## src/rtl/ripemd160_pkg.sv

```systemverilog
// Shared constants for the RIPEMD-160 left-line sequencer: FSM encoding,
// r/s step tables and round constants.
package ripemd160_pkg;

  typedef logic [1:0] fsm_state_t;
  localparam fsm_state_t StIdle = 2'd0;
  localparam fsm_state_t StRun  = 2'd1;
  localparam fsm_state_t StDone = 2'd2;

  // One nibble per step, step 0 in the most significant nibble.
  localparam logic [319:0] R_LEFT = {
    64'h0123456789ABCDEF, 64'h74D1A6F3C0952EB8, 64'h3AE49F812706DB5C,
    64'h19BA08C4D37FE562, 64'h40597C2AE138B6FD
  };

  localparam logic [319:0] S_LEFT = {
    64'hBEFC5879BDEF6798, 64'h768DB97F7CF9B7DC, 64'hBD67E9DFE8D65C75,
    64'hBCEFEF989E56865C, 64'h9F5B68DC5CDEB856
  };

  localparam logic [31:0] K_LEFT0 = 32'h0000_0000;
  localparam logic [31:0] K_LEFT1 = 32'h5A82_7999;
  localparam logic [31:0] K_LEFT2 = 32'h6ED9_EBA1;
  localparam logic [31:0] K_LEFT3 = 32'h8F1B_BCDC;
  localparam logic [31:0] K_LEFT4 = 32'hA953_FD4E;

  function automatic logic [8:0] nib_top(input logic [6:0] j);
    return 9'd319 - {j, 2'b00};
  endfunction

  function automatic logic [3:0] left_r(input logic [6:0] j);
    return R_LEFT[nib_top(j) -: 4];
  endfunction

  function automatic logic [3:0] left_s(input logic [6:0] j);
    return S_LEFT[nib_top(j) -: 4];
  endfunction

  function automatic logic [31:0] left_k(input logic [2:0] t);
    case (t)
      3'd0:    return K_LEFT0;
      3'd1:    return K_LEFT1;
      3'd2:    return K_LEFT2;
      3'd3:    return K_LEFT3;
      3'd4:    return K_LEFT4;
      default: return 32'h0;
    endcase
  endfunction

endpackage

```

## src/rtl/ripemd160_left_rom.sv

```systemverilog
// Combinational step lookup: j -> message index r, rotate s, constant K, function select t.
module ripemd160_left_rom
  import ripemd160_pkg::*;
(
  input  logic [6:0]  j,
  output logic [3:0]  r,
  output logic [7:0]  s,
  output logic [31:0] k,
  output logic [2:0]  t
);

  always_comb begin
    r = '0;
    s = '0;
    k = '0;
    t = '0;
    if (j < 7'd80) begin
      r = left_r(j);
      s = {4'd0, left_s(j)};
      t = j[6:4];
      k = left_k(j[6:4]);
    end
  end

endmodule

```

## src/rtl/ripemd160_left_seq.sv

```systemverilog
// RIPEMD-160 left-line sequencer: latches a block, drives 80 steps through an
// external step datapath and presents the final left-line state.
module ripemd160_left_seq
  import ripemd160_pkg::*;
#(
  parameter int unsigned STEPS = 80
) (
  input  logic         clk,
  input  logic         rst_n,
  input  logic         blk_valid_i,
  output logic         blk_ready_o,
  input  logic [511:0] blk_data_i,
  input  logic [159:0] chain_i,
  output logic [159:0] step_state_o,
  output logic [31:0]  step_m_o,
  output logic [7:0]   step_s_o,
  output logic [31:0]  step_k_o,
  output logic [2:0]   step_t_o,
  input  logic [159:0] step_result_i,
  output logic         done_valid_o,
  input  logic         done_ready_i,
  output logic [159:0] left_state_o
);

  fsm_state_t   fsm_q, fsm_d;
  logic [6:0]   j_q, j_d;
  logic [159:0] state_q, state_d;
  logic [31:0]  x_q [16];
  logic         load_x;
  logic         run;
  logic         last;

  logic [3:0]   rom_r;
  logic [7:0]   rom_s;
  logic [31:0]  rom_k;
  logic [2:0]   rom_t;

  assign run  = (fsm_q == StRun);
  assign last = (j_q == 7'(STEPS - 1));

  ripemd160_left_rom u_rom (
    .j (j_q),
    .r (rom_r),
    .s (rom_s),
    .k (rom_k),
    .t (rom_t)
  );

  always_comb begin
    fsm_d   = fsm_q;
    j_d     = j_q;
    state_d = state_q;
    load_x  = 1'b0;
    case (fsm_q)
      StIdle: begin
        if (blk_valid_i) begin
          fsm_d   = StRun;
          j_d     = '0;
          state_d = chain_i;
          load_x  = 1'b1;
        end
      end
      StRun: begin
        state_d = step_result_i;
        if (last) fsm_d = StDone;
        else      j_d   = j_q + 7'd1;
      end
      StDone: begin
        if (done_ready_i) fsm_d = StIdle;
      end
      default: fsm_d = StIdle;
    endcase
  end

  always_ff @(posedge clk or negedge rst_n) begin
    if (!rst_n) begin
      fsm_q   <= StIdle;
      j_q     <= '0;
      state_q <= '0;
      for (int i = 0; i < 16; i++) x_q[i] <= '0;
    end else begin
      fsm_q   <= fsm_d;
      j_q     <= j_d;
      state_q <= state_d;
      if (load_x) begin
        for (int i = 0; i < 16; i++) x_q[i] <= blk_data_i[32*i +: 32];
      end
    end
  end

  // Ready is gated by reset so every output reads 0 while reset is held.
  assign blk_ready_o  = (fsm_q == StIdle) && rst_n;
  assign done_valid_o = (fsm_q == StDone);
  assign left_state_o = done_valid_o ? state_q : '0;

  assign step_state_o = run ? state_q     : '0;
  assign step_m_o     = run ? x_q[rom_r]  : '0;
  assign step_s_o     = run ? rom_s       : '0;
  assign step_k_o     = run ? rom_k       : '0;
  assign step_t_o     = run ? rom_t       : '0;

endmodule

```

## config.mk

```make
export PLATFORM = asap7
export DESIGN_NAME = ripemd160_left_seq
export DESIGN_NICKNAME = d
export VERILOG_FILES = /design/src/rtl/ripemd160_pkg.sv /design/src/rtl/ripemd160_left_rom.sv /design/src/rtl/ripemd160_left_seq.sv
export SDC_FILE = /design/constraint.sdc
export NUM_CORES = 1
export LEC_CHECK = 0
export BUFFER_PORTS_ARGS = -buffer_cell BUFx2_ASAP7_75t_R
export CORE_AREA = 1 1 41 41.2
export CORNER = WC
export DETAILED_ROUTE_END_ITERATION = 10
export DIE_AREA = 0 0 42 42.2
export HOLD_SLACK_MARGIN = 2.0
export PLACE_DENSITY = 0.72
export SYNTH_ARGS = -nofsm -noshare
export SYNTH_HDL_FRONTEND = slang
export SYNTH_SLANG_ARGS = --single-unit
export TNS_END_PERCENT = 10
```

## constraint.sdc

```tcl
# times in ps, capacitances in fF
create_clock -name clk -period 635 [get_ports clk]
set_input_delay 127 -clock clk [delete_from_list [all_inputs] [get_ports clk]]
set_output_delay 127 -clock clk [all_outputs]
set_load 2 [all_outputs]
```

## asap7_excerpts/config.mk

```make
# Some lines of asap7/config.mk
# The design's config.mk overrides what is set with ?=.
export DONT_USE_CELLS          = *x1p*_ASAP7* *xp*_ASAP7*
export DONT_USE_CELLS          += SDF* ICG*
export PLACE_DENSITY ?= 0.60
export MIN_ROUTING_LAYER       ?= M2
export MIN_CLK_ROUTING_LAYER   ?= M4
export MAX_ROUTING_LAYER       ?= M7
```

## asap7_excerpts/tech.lef

```lef
# Some lines of asap7/lef/asap7_tech_1x_201209.lef
LAYER M1
  TYPE ROUTING ;
  DIRECTION VERTICAL ;
  PITCH 0.036 ;
  WIDTH 0.018 ;
END M1
LAYER M2
  TYPE ROUTING ;
  DIRECTION HORIZONTAL ;
  WIDTH 0.018 ;
  PITCH 0.045 0.036 ;
END M2
LAYER M3
  TYPE ROUTING ;
  DIRECTION VERTICAL ;
  PITCH 0.036 ;
  WIDTH 0.018 ;
END M3
LAYER M4
  TYPE ROUTING ;
  DIRECTION HORIZONTAL ;
  PITCH 0.048 ;
  WIDTH 0.024 ;
END M4
LAYER M5
  TYPE ROUTING ;
  DIRECTION VERTICAL ;
  PITCH 0.048 ;
  WIDTH 0.024 ;
END M5
LAYER M6
  TYPE ROUTING ;
  DIRECTION HORIZONTAL ;
  PITCH 0.064 ;
  WIDTH 0.032 ;
END M6
LAYER M7
  TYPE ROUTING ;
  DIRECTION VERTICAL ;
  PITCH 0.064 ;
  WIDTH 0.032 ;
  TYPE ROUTING ;
  DIRECTION VERTICAL ;
END M7
# Some lines of asap7/lef/asap7sc7p5t_28_R_1x_220121a.lef
SITE asap7sc7p5t
  CLASS CORE ;
  SIZE 0.054 BY 0.270 ;
END asap7sc7p5t
```

## asap7_excerpts/setRC.tcl

```tcl
# Some lines of asap7/setRC.tcl
# kohm/um and fF/um, for estimates until the routed wires are extracted.
set_layer_rc -layer M2 -resistance 4.62311E-02 -capacitance 1.84542E-01
set_layer_rc -layer M3 -resistance 3.63251E-02 -capacitance 1.53955E-01
set_layer_rc -layer M4 -resistance 2.03083E-02 -capacitance 1.89434E-01
set_layer_rc -layer M5 -resistance 1.93005E-02 -capacitance 1.71593E-01
set_layer_rc -layer M6 -resistance 1.18619E-02 -capacitance 1.76146E-01
set_layer_rc -layer M7 -resistance 1.25311E-02 -capacitance 1.47030E-01
set_wire_rc -signal -resistance 3.23151E-02 -capacitance 1.73323E-01
set_wire_rc -clock -resistance 5.13971E-02 -capacitance 1.44549E-01
```

## asap7_excerpts/cells.lib

```liberty
/* Parts of the Liberty data used for synthesis and timing (excerpt, values as in the source).
   Cells: for some kinds of gate, the type with the most total area after synthesis (run 1). It also
   covers part of the worst setup path after synthesis (run 1). Some of that path's arcs have their
   delay table, in full. Where several tables fit an arc's edges, the slowest sets its delay; tables
   that set no delay on this path are left out. The other tables are samples, cut to their first
   index points. All files have the units and conditions of the first. Other cells, attributes and
   tables are omitted. */
/* asap7/lib/NLDM/asap7sc7p5t_AO_RVT_SS_nldm_211120.lib.gz */
library (asap7sc7p5t_AO_RVT_SS_nldm_211120) {
  delay_model : table_lookup;
  capacitive_load_unit (1,ff);
  leakage_power_unit : "1pW";
  time_unit : "1ps";
  voltage_unit : "1V";
  nom_temperature : 100;
  nom_voltage : 0.63;
  operating_conditions (PVT_0P63V_100C) {
    process : 1;
    temperature : 100;
    voltage : 0.63;
  }
  lu_table_template (delay_template_7x7_x1) {
    variable_1 : input_net_transition;
    variable_2 : total_output_net_capacitance;
  }
  cell (AO33x2_ASAP7_75t_R) {
    area : 0.1458;
    pin (Y) {
      direction : output;
      function : "(A1 * A2 * A3) + (B1 * B2 * B3)";
      timing () {
        related_pin : "A2";
        timing_sense : positive_unate;
        timing_type : combinational;
        when : "(A1 * A3 * B1 * B2 * !B3)";
        cell_fall (delay_template_7x7_x1) {
          index_1 ("5, 10, 20, 40, 80, 160, 320");
          index_2 ("1.44, 2.88, 5.76, 11.52, 23.04, 46.08, 92.16");
          values ( \
            "60.1322, 66.7076, 76.9655, 93.7308, 123.485, 180.09, 292.018", \
            "61.6973, 68.2571, 78.512, 95.2665, 125.002, 181.595, 293.517", \
            "64.2673, 70.8269, 81.05, 97.8731, 127.584, 184.194, 296.124", \
            "69.2675, 75.8285, 86.0987, 102.933, 132.67, 189.263, 301.195", \
            "79.2304, 85.7734, 96.0103, 112.776, 142.403, 199.011, 310.917", \
            "95.5609, 102.489, 113.086, 130.197, 160.141, 216.76, 328.728", \
            "119.345, 126.895, 138.332, 156.31, 186.73, 243.64, 355.473" \
          );
        }
      }
    }
    pin (A1) {
      direction : input;
      capacitance : 0.457158;
      rise_capacitance : 0.454522;
      fall_capacitance : 0.457158;
    }
    pin (A2) {
      direction : input;
      capacitance : 0.395074;
      rise_capacitance : 0.395074;
      fall_capacitance : 0.392174;
    }
    pin (A3) {
      direction : input;
      capacitance : 0.428775;
      rise_capacitance : 0.428775;
      fall_capacitance : 0.424403;
    }
    pin (B1) {
      direction : input;
      capacitance : 0.49015;
      rise_capacitance : 0.49015;
      fall_capacitance : 0.490097;
    }
    pin (B2) {
      direction : input;
      capacitance : 0.432394;
      rise_capacitance : 0.432394;
      fall_capacitance : 0.427358;
    }
    pin (B3) {
      direction : input;
      capacitance : 0.453133;
      rise_capacitance : 0.453133;
      fall_capacitance : 0.447244;
    }
  }
  cell (AOI221x1_ASAP7_75t_R) {
    area : 0.20412;
    leakage_power () {
      value : 1776.63;
    }
    pin (Y) {
      direction : output;
      function : "(!A1 * !B1 * !C) + (!A1 * !B2 * !C) + (!A2 * !B1 * !C) + (!A2 * !B2 * !C)";
    }
    pin (A1) {
      direction : input;
      capacitance : 0.820883;
      rise_capacitance : 0.808829;
      fall_capacitance : 0.820883;
    }
    pin (A2) {
      direction : input;
      capacitance : 0.775728;
      rise_capacitance : 0.771825;
      fall_capacitance : 0.775728;
    }
    pin (B1) {
      direction : input;
      capacitance : 0.822134;
      rise_capacitance : 0.813827;
      fall_capacitance : 0.822134;
    }
    pin (B2) {
      direction : input;
      capacitance : 0.782233;
      rise_capacitance : 0.77932;
      fall_capacitance : 0.782233;
    }
    pin (C) {
      direction : input;
      capacitance : 0.816621;
      rise_capacitance : 0.816621;
      fall_capacitance : 0.814927;
    }
  }
}
/* asap7/lib/NLDM/asap7sc7p5t_INVBUF_RVT_SS_nldm_220122.lib.gz */
library (asap7sc7p5t_INVBUF_RVT_SS_nldm_211120) {
  lu_table_template (delay_template_7x7_x1) {
    variable_1 : input_net_transition;
    variable_2 : total_output_net_capacitance;
  }
  cell (BUFx4f_ASAP7_75t_R) {
    area : 0.11664;
    pin (Y) {
      direction : output;
      function : "A";
      timing () {
        related_pin : "A";
        timing_sense : positive_unate;
        timing_type : combinational;
        cell_fall (delay_template_7x7_x1) {
          index_1 ("5, 10, 20, 40, 80, 160, 320");
          index_2 ("2.88, 5.76, 11.52, 23.04, 46.08, 92.16, 184.32");
          values ( \
            "26.1504, 30.6915, 38.5073, 52.9436, 81.122, 137.164, 249.021", \
            "27.8293, 32.3854, 40.1994, 54.6388, 82.803, 138.869, 250.723", \
            "31.4615, 36.0107, 43.8242, 58.2815, 86.4843, 142.525, 254.375", \
            "38.3985, 42.9951, 50.8029, 65.0973, 93.2747, 149.293, 261.172", \
            "48.8847, 53.7715, 61.8424, 76.4233, 104.356, 160.37, 272.261", \
            "62.7543, 67.9813, 76.5821, 91.3971, 119.476, 175.221, 286.27", \
            "80.4485, 86.4202, 95.6443, 110.902, 139.19, 195.069, 306.917" \
          );
        }
      }
    }
    pin (A) {
      direction : input;
      capacitance : 0.948612;
      rise_capacitance : 0.948612;
      fall_capacitance : 0.947817;
    }
  }
}
/* asap7/lib/NLDM/asap7sc7p5t_SEQ_RVT_SS_nldm_220123.lib */
library (asap7sc7p5t_SEQ_RVT_SS_nldm_220123) {
  power_lut_template (passive_power_template_7x1) {
    variable_1 : input_transition_time;
  }
  cell (DFFASRHQNx1_ASAP7_75t_R) {
    area : 0.37908;
    leakage_power () {
      value : 4004.39;
    }
    pin (QN) {
      direction : output;
      function : "IQN";
    }
    pin (CLK) {
      direction : input;
      capacitance : 0.433982;
      rise_capacitance : 0.433982;
      fall_capacitance : 0.433396;
      internal_power () {
        when : "(!D * !RESETN * !SETN * !QN)";
        rise_power (passive_power_template_7x1) {
          index_1 ("5, 10");
          values ( \
            "0.212268, 0.210696" \
          );
        }
      }
    }
    pin (D) {
      direction : input;
      capacitance : 0.527811;
      rise_capacitance : 0.527811;
      fall_capacitance : 0.521693;
    }
    pin (RESETN) {
      direction : input;
      capacitance : 0.704025;
      rise_capacitance : 0.704025;
      fall_capacitance : 0.701066;
    }
    pin (SETN) {
      direction : input;
      capacitance : 1.02641;
      rise_capacitance : 1.02641;
      fall_capacitance : 1.0259;
    }
    ff (IQN,IQNN) {
      clear : "!SETN";
      clocked_on : "CLK";
      next_state : "!D";
      preset : "!RESETN";
    }
  }
}
/* asap7/lib/NLDM/asap7sc7p5t_SIMPLE_RVT_SS_nldm_211120.lib.gz */
library (asap7sc7p5t_SIMPLE_RVT_SS_nldm_211120) {
  power_lut_template (power_template_7x7_x1) {
    variable_1 : input_transition_time;
    variable_2 : total_output_net_capacitance;
  }
  cell (AND2x2_ASAP7_75t_R) {
    area : 0.08748;
    leakage_power () {
      value : 2258.46;
    }
    pin (Y) {
      direction : output;
      function : "(A * B)";
    }
    pin (A) {
      direction : input;
      capacitance : 0.447496;
      rise_capacitance : 0.447496;
      fall_capacitance : 0.437154;
    }
    pin (B) {
      direction : input;
      capacitance : 0.490388;
      rise_capacitance : 0.489888;
      fall_capacitance : 0.490388;
    }
  }
  cell (NAND2x1_ASAP7_75t_R) {
    area : 0.08748;
    leakage_power () {
      value : 1019.9;
    }
    pin (Y) {
      direction : output;
      function : "(!A) + (!B)";
      internal_power () {
        related_pin : "B";
        rise_power (power_template_7x7_x1) {
          index_1 ("5, 10");
          index_2 ("0.72, 1.44");
          values ( \
            "0.154834, 0.159677", \
            "0.148475, 0.154539" \
          );
        }
      }
    }
    pin (A) {
      direction : input;
      capacitance : 0.924899;
      rise_capacitance : 0.924899;
      fall_capacitance : 0.89242;
    }
    pin (B) {
      direction : input;
      capacitance : 0.924444;
      rise_capacitance : 0.924352;
      fall_capacitance : 0.924444;
    }
  }
}
```

# Word level (Yosys, flattened, before mapping)
# Index checks and enable logic that the tools add are counted.
# totals
in_bits,836
register_bits,681
word_cells,68
# op_classes
n_eq_ne,11
shift,2
addsub,2
order_cmp,2
n_mux,25
reduce_logical,6
bitwise,1
# ops
cell,n
"indexed part select 323 x 10 -> 4 bit, first input constant",2
2-to-1 mux 160 bit,3
one-hot mux 160 bit (2 select lines),1
2-to-1 mux 32 bit,5
binary-select mux 32 bit (select 4 bit),1
one-hot mux 32 bit (4 select lines),1
2-to-1 mux 7 bit,2
one-hot mux 7 bit (2 select lines),1
"subtractor 9 bit, first input constant",1
2-to-1 mux 4 bit,2
2-to-1 mux 8 bit,1
"adder 7 x 1 -> 7 bit, second input constant",1
"equality test 7 bit, second input constant",1
"less-than comparator 7 bit, second input constant",1
"equality test 3 x 2 -> 1 bit, second input constant",2
2-to-1 mux 2 bit,3
2-to-1 mux 3 bit,2
one-hot mux 2 bit (3 select lines),1
AND reduction 3 bit,2
">= comparator 5 bit, second input constant",1
NOT 4 -> 5 bit,1
"inequality test 2 x 1 -> 1 bit, second input constant",2
"inequality test 2 bit, second input constant",2
"equality test 3 x 1 -> 1 bit, second input constant",1
8 further kinds,9

# Depth between registers and ports, before layout
# Gate-level depths: netlist (run 1).
# logic_depth
word_depth,8
depth_mapped,13

# Modules after synthesis
# A second synthesis (run 1) with hierarchy kept.
# hier_totals
cells_unflattened,3974
hier_area_um2,557.146
# modules_own_cells
mod,area_each_um2,n_inst,cells_each
ripemd160_left_seq,535.523,1,3753
ripemd160_left_rom,21.622,1,221

# Worst setup path after synthesis (run 1)
# No wires, ideal clock.
# synth_path
kind,reg2out
start,register j_q[3]
end,output port step_m_o[10]
setup_slack_ps,-85.7
stages_incl_launch_ff,13
t_arrival_ps,593.7
cell_sequence,DFFASRHQNx1 BUFx6f BUFx4f NAND2x1 AO21x1 AOI21x1 OR4x1 AO21x1 AO22x1 BUFx4f BUFx2 AO211x2 AO33x2
# synth_via
elab_chain_len,8
elab_cells_between_ends,9
# synth_lines
element,line_no,rtl
start: declaration,ripemd160_left_seq.sv:26,"logic [6:0] j_q, j_d;"
start signal: assignment,ripemd160_left_seq.sv:83,j_q <= j_d;
subtractor 9 bit,ripemd160_pkg.sv:28,"return 9'd319 - {j, 2'b00};"
indexed part select 323 x 10 -> 4 bit,ripemd160_pkg.sv:32,return R_LEFT[nib_top(j) -: 4];
2-to-1 mux 4 bit *,ripemd160_left_rom.sv:17,if (j < 7'd80) begin
NOT 4 -> 5 bit (implied by the code) *,ripemd160_left_seq.sv:97,assign step_m_o = run ? x_q[rom_r] : '0;
binary-select mux 32 bit (select 4 bit) *,ripemd160_left_seq.sv:97,
2-to-1 mux 32 bit (implied by the code) * (2 in series),ripemd160_left_seq.sv:97,
2-to-1 mux 32 bit *,ripemd160_left_seq.sv:97,
end: declaration,ripemd160_left_seq.sv:15,"output logic [31:0] step_m_o,"
# Mark *: on every way between the ends. The rest lies on a longest branch, timed or not. The select of a mux whose other input is x is not followed.

# Final worst setup path (run 1)
# layout_path
start,register j_q[3]
end,output port step_m_o[11]
# Same word-level chain as after synthesis.

# The excerpt's cells in the synthesized netlist (run 1)
# synth_cells_by_type
cell_type,n,total_area_um2
DFFASRHQNx1,681,258.153
NAND2x1,691,60.449
AOI221x1,259,52.867
AND2x2,540,47.239
AO33x2,33,4.811
BUFx4f,13,1.516
other types (29),3201,293.816
total,5418,718.852

# Slew, load and delay along the worst setup path after synthesis (run 1)
# No wires, ideal clock.
# synth_path_start
kind,reg2out
launch_clk_at_ps,0.0
# synth_path_arcs
cell_type,pins,edge_in_out,in_slew_ps,load_cap_fF,arc_delay_ps,out_arrival_ps
DFFASRHQNx1,CLK -> QN,rise -> fall,0.0,3.58,107.1,107.1
BUFx6f,A -> Y,fall -> fall,66.7,7.61,47.9,155.0
BUFx4f,A -> Y,fall -> fall,22.1,6.39,37.6,192.5
NAND2x1,B -> Y,fall -> rise,23.2,1.01,20.5,213.0
AO21x1,A2 -> Y,rise -> rise,28.2,0.89,32.7,245.7
AOI21x1,A2 -> Y,rise -> fall,20.4,1.02,16.2,261.9
OR4x1,C -> Y,fall -> fall,22.9,0.53,57.5,319.4
AO21x1,A2 -> Y,fall -> fall,20.4,1.26,36.3,355.7
AO22x1,B1 -> Y,fall -> fall,20.8,0.95,43.3,399.0
BUFx4f,A -> Y,fall -> fall,20.0,6.22,36.6,435.6
BUFx2,A -> Y,fall -> fall,22.7,8.06,52.2,487.8
AO211x2,C -> Y,fall -> fall,46.6,0.39,41.1,528.9
AO33x2,A2 -> Y,fall -> fall,12.1,2.00,64.8,593.7
# synth_capture
t_arrival_ps,593.7
t_required_ps,508.0
setup_slack_ps,-85.7

==> results of run 1 <==
[metal layers]
layer / global-route usage, % / wire, um
M2: 38.0 / 8400
M3: 35.5 / 13200
M4: 11.8 / 5450
M5: 11.0 / 2840
M6: 1.06 / 211
M7: 0.996 / 225
[logic make-up after synthesis]
logic type | after synthesis | synth area share [%]
AND/OR/NAND/NOR | 2380 | 29.8
buffers and inverters | 1009 | 8.70
XOR/XNOR | 8 | 0.178
flip-flops | 681 | 35.9
other | 2 | 0.0122
AO/OA/AOI/OAI | 1338 | 25.4
[flip-flops by register name (all words and copies together), names as in the netlist]
signal / cells
j_q: 7
state_q: 160
fsm_q: 2
x_q: 512
[cell type report]
type	instances	area share, %
multi-input cells	3726	44.8
flip-flops and latches	681	29.0
repair buffers	1859	17.6
tie cells	687	3.37
inverters	432	2.13
clock buffers	52	1.59
well taps	371	1.21
clock inverters	19	0.311
[critical path, stage by stage (launching register included)]
cell,delay [ps]
DFFASRHQNx1,120
BUFx3,56
BUFx3,33
AND4x1,24
OR3x2,63
BUFx6f,39
BUFx12f,33
BUFx12f,47
OR4x1,61
AND3x1,29
AO211x2,46
AO33x2,68
BUFx2,39
[placed cells by master, fill, tap and decap left out, types with 5 or more instances in the layout]
cell type,count
AND2x2,532
AND2x4,9
AND3x1,401
AND4x1,131
AO211x2,128
AO21x1,286
AO221x1,5
AO32x1,12
AO33x2,33
AOI21x1,163
AOI221x1,259
BUFx10,6
BUFx12f,30
BUFx16f,41
BUFx2,1544
BUFx3,102
BUFx4f,7
BUFx5,17
BUFx6f,148
BUFx8,13
DFFASRHQNx1,681
INVx1,427
INVx4,5
NAND2x1,688
NOR2x1,330
OA211x2,163
OA21x2,273
OR2x2,7
OR3x1,12
OR4x1,258
TIEHIx1,681
TIELOx1,6
XNOR2x2,8
[per-stage QoR]
stage	cells	cell area, um2
6_report	7827	891
5_1_grt	7827	891
4_1_cts	7784	885
3_5_place_dp	7547	850
3_3_place_gp	7547	850
2_1_floorplan	6103	753
[synth_stat cells, drive strengths merged (14+ instances only)]
cell type    n  area share [%]
NAND2      691             8.4
DFFASRHQN  681              36
BUF        577             6.1
AND2       541             6.6
INV        432             2.6
AND3       404             4.9
NOR2       331             4.0
AO21       287             3.5
OA21       273             3.9
AOI221     259             7.4
OR4        258             3.7
AOI21      163             2.6
OA211      163             2.6
AND4       133             1.9
AO211      128             4.2
AO33        33            0.67
OR3         14            0.17
[final timing paths]
path | end | slack, ps
worst max-delay path | step_m_o[11] | -326
worst min-delay path | x_q[157]$_DFFE_PN0P_ | 13
worst max register to register | state_q[33]$_DFFE_PN0P_ | 90
worst min register to register | state_q[106]$_DFFE_PN0P_ | 98
max in group asynchronous | state_q[25]$_DFFE_PN0P_ | 319
min in group asynchronous | x_q[258]$_DFFE_PN0P_ | 38
[repair_timing]
action | 4_1_cts | 5_1_grt
resized for setup | 130 | 59
endpoints found under the setup margin | 383 | 383
hold buffers | 155 | 26
endpoints found under the hold margin | 178 | 26
setup buffers | 9 | 9
pin swaps | 5 | 6
cloned | 2 | 8
==> impl_metrics.yaml, run 1 <==
cells_and_area:
  multi_input_area_um2: 399
  n_fill_cell: 8276
  nets: 8264
  drive_gt1_share_pct: 41.7
  area_delta_synth_final_pct: 23.9
  ff_latch_area_um2: 258
  final_core_util_pct: 55.8
  antenna_cells: 0
synth:
  seq_area_frac_synth_pct: 35.9
  ys_types: 35
  synthCells: 5418
  syn_avg_cell_area_um2: 0.133
  synth-async-reset-ratio_pct: 100
  synth_seq_cells: 681
  synth_ff_type: "DFFASRHQNx1"
  syn-cell-area_um2: 719
  synth_warnings: 1
clock_tree:
  cts_buffers: 41
  cts-root-buf: "BUFx8"
  cts_max_level: 2
  clk_latency_ps: 149
  clock-sinks: 681
  clk_path_buf_depth: 3
  tritoncts: "done"
  clk_pin_slew_ps: 24
sta:
  fmax_ghz: 1.04
  hold_ws_ps: 12.8
  setup_ws_ps: -326
  tns_ps: -15467
  min_period_over_period_pct: 151
  period_needed_ps: 961
  fin_skew_ps: 14.3
  worstMarginPinSlew_ps: 284
  grt_setup_unrepaired: "yes"
  maxSlewViolCount: 0
  setup_viol: 308
  hold_viol: 0
  max_slew_margin_pct: 11.2
grt:
  grt_pass1_wl_mm: 40.5
  overflow: 0
  grt_max_degree: 88
  grt_usage_pct: 19.5
  grt_pass1_vias: 56600
routing:
  avgRoutedWirePerCell_um: 3.87
  vias: 66000
  detail-route-antenna-nets: 0
  wirelength_mm: 30.3
  drtPass1Iterations: 5
  drtIter0Drc: 2022
  drc_errors: 0
  vias_per_cell: 8.44
placed_design:
  port_buffers: 1226
  dp_slack_ps: -159
  hpwl_mm: 24.7
  gp_congestion: 0.981
die:
  initial_core_util_pct: 45.0
  io_pins: 1233
  dieArea_mm2: 0.00177
  design.core.area_mm2: 0.00160
  placementRows: 148
  die_h_um: 42.2
  dieWidth_um: 42
critical_path:
  worstSetupPathType: "reg -> out"
  startpoint_type: "flip-flop"
  cp-end-kind: "output pin"
  cp_max_fo: 24
  cp.required_ps: 508
  rr_worst_depth: 7
  crit_start: "j_q[3]$_DFFE_PN0P_"
  worst_ep_arrival_time_ps: 834
  timing.rr.start: "fsm_q[1]$_DFFE_PN0P_"
flow_run:
  maxCapViolations: 0
worst_hold_path:
  holdPathStages: 2
  min_from: "blk_data_i[381]"
  hp-class: "in -> reg"
outcome:
  outcome: "finished with violations"
  violations: "negative setup slack"
Power of run 1 is left out: the tool's default activity adds up to more than one toggle a clock period on the data nets, which glitch-free logic cannot reach.
==> run 2, diff against run 1 <==
--- a/config.mk
+++ b/config.mk
@@ -6,12 +6,10 @@
 export NUM_CORES = 1
 export LEC_CHECK = 0
 export BUFFER_PORTS_ARGS = -buffer_cell BUFx2_ASAP7_75t_R
-export CORE_AREA = 1 1 41 41.2
+export CORE_UTILIZATION = 32
 export CORNER = WC
 export DETAILED_ROUTE_END_ITERATION = 10
-export DIE_AREA = 0 0 42 42.2
 export HOLD_SLACK_MARGIN = 2.0
-export PLACE_DENSITY = 0.72
 export SYNTH_ARGS = -nofsm -noshare
 export SYNTH_HDL_FRONTEND = slang
 export SYNTH_SLANG_ARGS = --single-unit
==> constraint.sdc (replaced) <==
# times in ps, capacitances in fF
create_clock -name clk -period 635 [get_ports clk]
set_input_delay 158.75 -clock clk [delete_from_list [all_inputs] [get_ports clk]]
set_output_delay 158.75 -clock clk [all_outputs]
set_load 2 [all_outputs]
==> run 2 against run 1 <==
The flow still finishes with violations (negative setup slack). Critical path depth is 1 higher. Final cell count is 0.72% lower. Die area is 38% higher. Clock skew is 1.8 ps higher. First-iteration DRC count is 9.8% lower. Count of clock-buffer cells in the layout is 8 higher. Design area is 1.2% higher. Worst setup slack worse by 13 ps. Sequential share of layout area is 0.35 points lower. Flip-flop and latch count stayed put.
==> impl_metrics.yaml, run 2 (same netlist as run 1, synthesis figures left out) <==
cells_and_area:
  drive_gt1_share_pct: 40.9
  layout_commonest_cell: "BUFx2"
  largest_reg_flops: 512
  nets: 8135
  antenna_cells: 0
  regMostFlops: "x_q"
  top_regs: "x_q: 512 flops, state_q: 160 flops, j_q: 7 flops"
  final_cell_mix: "BUFx2 (1,245), NAND2x1 (686), DFFASRHQNx1 (681), TIEHIx1 (681), AND2x2 (531)"
  area_delta_synth_final_pct: 25.4
clock_tree:
  clk_latency_ps: 132
  tritoncts: "done"
  cts_max_level: 2
  clk_pin_slew_ps: 23
  clk_path_buf_depth: 3
  cts_buffers: 44
  hold_buffers: 0
  clock-sinks: 681
  cts-root-buf: "BUFx16f"
grt:
  grt_usage_pct: 14.5
  grt_pass1_wl_mm: 41.3
  grt_pass1_vias: 55800
  grt_max_degree: 114
  overflow: 0
flow_run:
  maxCapViolations: 0
critical_path:
  crit_path_top_delay_cell: "DFFASRHQNx1"
  path_cells: "BUFx3 -> AND2x4 -> AO21x1 -> AO32x1 -> AO221x2 -> BUFx12f -> BUFx12f -> BUFx6f -> OR4x1 -> AND3x1 -> AO211x2 -> AO33x2 -> BUFx3"
  path_buf_inv: 5
  cp-end-kind: "output pin"
  cp_max_fo: 10
  cp_slowest_stage_delay_ps: 93
  worstSetupPathType: "reg -> out"
  startpoint_type: "flip-flop"
  cp.required_ps: 476
  worst_ep_arrival_time_ps: 815
  cp_top_family: "compound AO/OA/AOI/OAI gates"
routing:
  wirelength_mm: 31.0
  drc_errors: 0
  vias_per_cell: 8.41
  detail-route-antenna-nets: 0
  vias: 65400
  avgRoutedWirePerCell_um: 3.99
  drtIter0Drc: 1824
  drtPass1Iterations: 8
worst_hold_path:
  hp-class: "in -> async"
die:
  dieArea_mm2: 0.00244
  placementRows: 175
  die_h_um: 49.4
  initial_core_util_pct: 32.1
  dieWidth_um: 49.4
  io_pins: 1233
  design.core.area_mm2: 0.00224
outcome:
  violations: "negative setup slack"
  outcome: "finished with violations"
sta:
  max_slew_margin_pct: 6.74
  hold_ws_ps: 35.5
  period_needed_ps: 974
  worstMarginPinSlew_ps: 298
  grt_setup_unrepaired: "yes"
  setup_viol: 281
  setup_ws_ps: -339
  tns_ps: -15636
  maxSlewViolCount: 0
  min_period_over_period_pct: 153
  fin_skew_ps: 16.1
  fmax_ghz: 1.03
  hold_viol: 0
placed_design:
  port_buffers: 1226
  gp_congestion: 0.817
  hpwl_mm: 25.1
run 2: cell count changes in the layout (fill, tap and decap cells not counted), moves of 13 or more:
cell,previous run,this run
BUFx4f,7,20
BUFx3,102,187
BUFx16f,41,9
BUFx6f,148,192
BUFx2,1544,1245
BUFx24,0,39
BUFx12f,30,57
run 2: final timing paths:
check / startpoint / end / slack (ps) / depth (start not counted)
min in group clk: blk_data_i[55] / x_q[471]$_DFFE_PN0P_ / 59 / 2
worst min-delay path: rst_n / x_q[476]$_DFFE_PN0P_ / 36 / 1
worst min register to register: state_q[96]$_DFFE_PN0P_ / state_q[96]$_DFFE_PN0P_ / 98 / 1
max in group asynchronous: rst_n / x_q[141]$_DFFE_PN0P_ / 288 / 3
worst max register to register: fsm_q[1]$_DFFE_PN0P_ / state_q[15]$_DFFE_PN0P_ / 88 / 8
worst max-delay path: j_q[2]$_DFFE_PN0P_ / step_m_o[12] / -339 / 13
run 2: cell type report:
class                      instances  area, um2
fill                           10900       1340
multi-input combinational       3726        400
sequential                       681        258
timing repair buffer            1727        156
tie                              687       30.0
clock buffer                      60       21.6
inverter                         432       19.0
tap                              438       12.8
clock inverter                    20       3.57
run 2: through the flow:
stage                     setup slack [ps]  area [um2]  util, %  instances
after floorplan                      -93.7         753        -       6103
after detailed placement              -201         853     38.1       7623
final                                 -339         902     40.3       7771
after global placement                -201         853     38.1       7623
after CTS                             -352         895     40.0       7754
after global routing                  -357         902     40.3       7771
run 2: what timing repair did:
item / 4_1_cts / 5_1_grt
gates cloned: 19 / 4
gates resized for setup: 327 / 132
setup buffers: 32 / 13
pin swaps: 33 / 39
setup endpoints to repair: 390 / 388
run 2: routing by layer:
| metal | vias up | wire [um] | global-route usage [%] | part of all wire [%] |
|---|---|---|---|---|
| M7 | - | 111 | 0.350 | 0.36 |
| M2 | 36100 | 10100 | 31.1 | 33 |
| M1 | 21800 | - | - | - |
| M3 | 6266 | 13600 | 26.4 | 44 |
| M4 | 1102 | 5090 | 8.10 | 16 |
| M5 | 32 | 2130 | 5.98 | 6.9 |
| M6 | 18 | 27 | 0.0578 | 0.087 |
Power of run 2 is left out for the same reason.
==> run 3, diff against run 2 <==
--- a/config.mk
+++ b/config.mk
@@ -10,6 +10,8 @@
 export CORNER = WC
 export DETAILED_ROUTE_END_ITERATION = 10
 export HOLD_SLACK_MARGIN = 2.0
+export MAX_ROUTING_LAYER = M5
+export SKIP_LAST_GASP = 1
 export SYNTH_ARGS = -nofsm -noshare
 export SYNTH_HDL_FRONTEND = slang
 export SYNTH_SLANG_ARGS = --single-unit
==> run 3 against run 2 <==
Core utilization is 0.90 points lower. Sequential share of layout area is 0.66 points higher. Critical path type unchanged. Flip-flop and latch count stayed put. Register-to-register slack worse by 56 ps. Maximum frequency is 0.91% lower. Via count is 1.1% lower. Critical path depth stayed put. Worst setup slack worse by 9.0 ps. Die area stayed put. The run still ends with negative setup slack unresolved. Final cell count is 0.81% lower. Routed wire length is 1.3% lower.
==> impl_metrics.yaml, run 3 (same netlist as run 1, synthesis figures left out) <==
outcome:
  outcome: "finished with violations"
  violations: "negative setup slack"
sta:
  maxSlewViolCount: 0
  setup_viol: 388
  fin_skew_ps: 16.1
  period_needed_ps: 983
  fmax_ghz: 1.02
  tns_ps: -35105
  worstMarginPinSlew_ps: 272
  max_slew_margin_pct: 14.9
  grt_setup_unrepaired: "yes"
  setup_ws_ps: -348
  min_period_over_period_pct: 155
  hold_viol: 0
die:
  die_h_um: 49.4
  placementRows: 175
  design.core.area_mm2: 0.00224
  dieWidth_um: 49.4
  initial_core_util_pct: 32.1
  io_pins: 1233
  dieArea_mm2: 0.00244
grt:
  grt_pass1_vias: 55000
  grt_max_degree: 86
  grt_pass1_wl_mm: 40.8
  grt_usage_pct: 18.6
  overflow: 0
clock_tree:
  cts_buffers: 43
  cts_max_level: 2
  clk_pin_slew_ps: 22
  clock-sinks: 681
  tritoncts: "done"
  clk_path_buf_depth: 3
  cts-root-buf: "BUFx16f"
  clk_latency_ps: 131
cells_and_area:
  drive_gt1_share_pct: 40.1
  nets: 8074
  top_regs: "x_q: 512 flops, state_q: 160 flops, j_q: 7 flops"
  area_delta_synth_final_pct: 22.6
  largest_reg_flops: 512
  final_cell_mix: "BUFx2 (1,384), NAND2x1 (690), DFFASRHQNx1 (681), TIEHIx1 (681), AND2x2 (536)"
  antenna_cells: 0
  layout_commonest_cell: "BUFx2"
  regMostFlops: "x_q"
  final_cells: 7708
routing:
  drtPass1Iterations: 4
  vias: 64700
  drc_errors: 0
  avgRoutedWirePerCell_um: 3.97
  drtIter0Drc: 1923
  wirelength_mm: 30.6
  detail-route-antenna-nets: 0
  vias_per_cell: 8.39
placed_design:
  gp_congestion: 0.936
  dp.cells: 7602
  hpwl_mm: 25.0
  port_buffers: 1226
critical_path:
  crit_top_cell: "BUFx2"
  worstSetupPathType: "reg -> out"
  cp_top_family: "buffers and inverters"
  worst-r2r-setup-slack_ps: 32
  timing.rr.end: "state_q[114]$_DFFE_PN0P_"
  cp-end-kind: "output pin"
  worst_ep_arrival_time_ps: 824
  path_buf_inv: 5
  path_cells: "AND2x2 -> AO21x1 -> AND4x1 -> OR3x2 -> BUFx6f -> BUFx12f -> BUFx4 -> BUFx2 -> AOI221x1 -> AND3x1 -> AO211x2 -> AO33x2 -> BUFx2"
  crit_path_top_delay_cell: "DFFASRHQNx1"
  cp_slowest_stage_delay_ps: 120
  worstSetupPathDepth: 13
  cp_max_fo: 16
  endpoint: "step_m_o[14]"
  timing.rr.start: "fsm_q[1]$_DFFE_PN0P_"
  cp.required_ps: 476
  crit_start: "j_q[0]$_DFFE_PN0P_"
  rr_worst_depth: 7
  startpoint_type: "flip-flop"
flow_run:
  maxCapViolations: 0
worst_hold_path:
  hp-class: "in -> async"
[run 3: changes by cell type in the layout (fill, tap and decap cells not counted), moves of 7 or more]
| cell | change |
|---|---|
| BUFx10 | -9 |
| BUFx12f | -32 |
| BUFx2 | +139 |
| BUFx3 | -106 |
| BUFx4f | -10 |
| BUFx5 | +17 |
| BUFx6f | -56 |
| NOR2x1 | +7 |
| NOR2x2 | -7 |
[run 3: worst register-to-register path, stage by stage, from the launching register on]
cell         delay (ps)
DFFASRHQNx1         125
NAND2x2              62
BUFx6f               49
BUFx3                62
BUFx5               102
NAND2x1              65
OA211x2              72
AOI21x1              23
[run 3: per-stage QoR]
step	instance area [um2]	hold WS (ps)	utilization, %	worst slack [ps]
6_report	881	33.2	39.4	-348
5_1_grt	881	19.8	39.4	-367
4_1_cts	876	10.7	39.1	-363
3_5_place_dp	851	97.0	38.0	-210
3_3_place_gp	851	97.5	38.0	-208
2_1_floorplan	753	91.9	-	-93.7
[run 3: layout make-up]
type	count	area, um2
fillers	10800	1360
multi-input cells	3726	399
flip-flops and latches	681	258
repair buffers	1667	140
tie cells	687	30.0
clock buffers	56	19.9
inverters	432	18.9
well taps	438	12.8
clock inverters	21	2.99
[run 3: routing by layer]
metal	global-route usage [%]	wire, um
M2	31.6	10500
M3	27.2	13900
M4	6.45	4350
M5	5.08	1810
M6	-	0
M7	-	0
[run 3: worst min path at each step]
stage	slack, ps	to	start	depth (start not counted)
2_1_floorplan	92	state_q[0]$_DFFE_PN0P_	state_q[0]$_DFFE_PN0P_	1
3_3_place_gp	97	state_q[62]$_DFFE_PN0P_	state_q[62]$_DFFE_PN0P_	1
3_5_place_dp	97	state_q[57]$_DFFE_PN0P_	state_q[57]$_DFFE_PN0P_	1
4_1_cts	11	x_q[213]$_DFFE_PN0P_	rst_n	1
5_1_grt	20	x_q[475]$_DFFE_PN0P_	rst_n	1
6_report	33	x_q[472]$_DFFE_PN0P_	rst_n	1
[run 3: what timing repair did]
action | in CTS | in global routing
resized for setup | 29 | 66
pin swaps | 0 | 7
hold buffers | 0 | 0
endpoints found under the setup margin | 390 | 390
setup buffers | 5 | 15
gates cloned | 2 | 7
Power of run 3 is left out for the same reason.
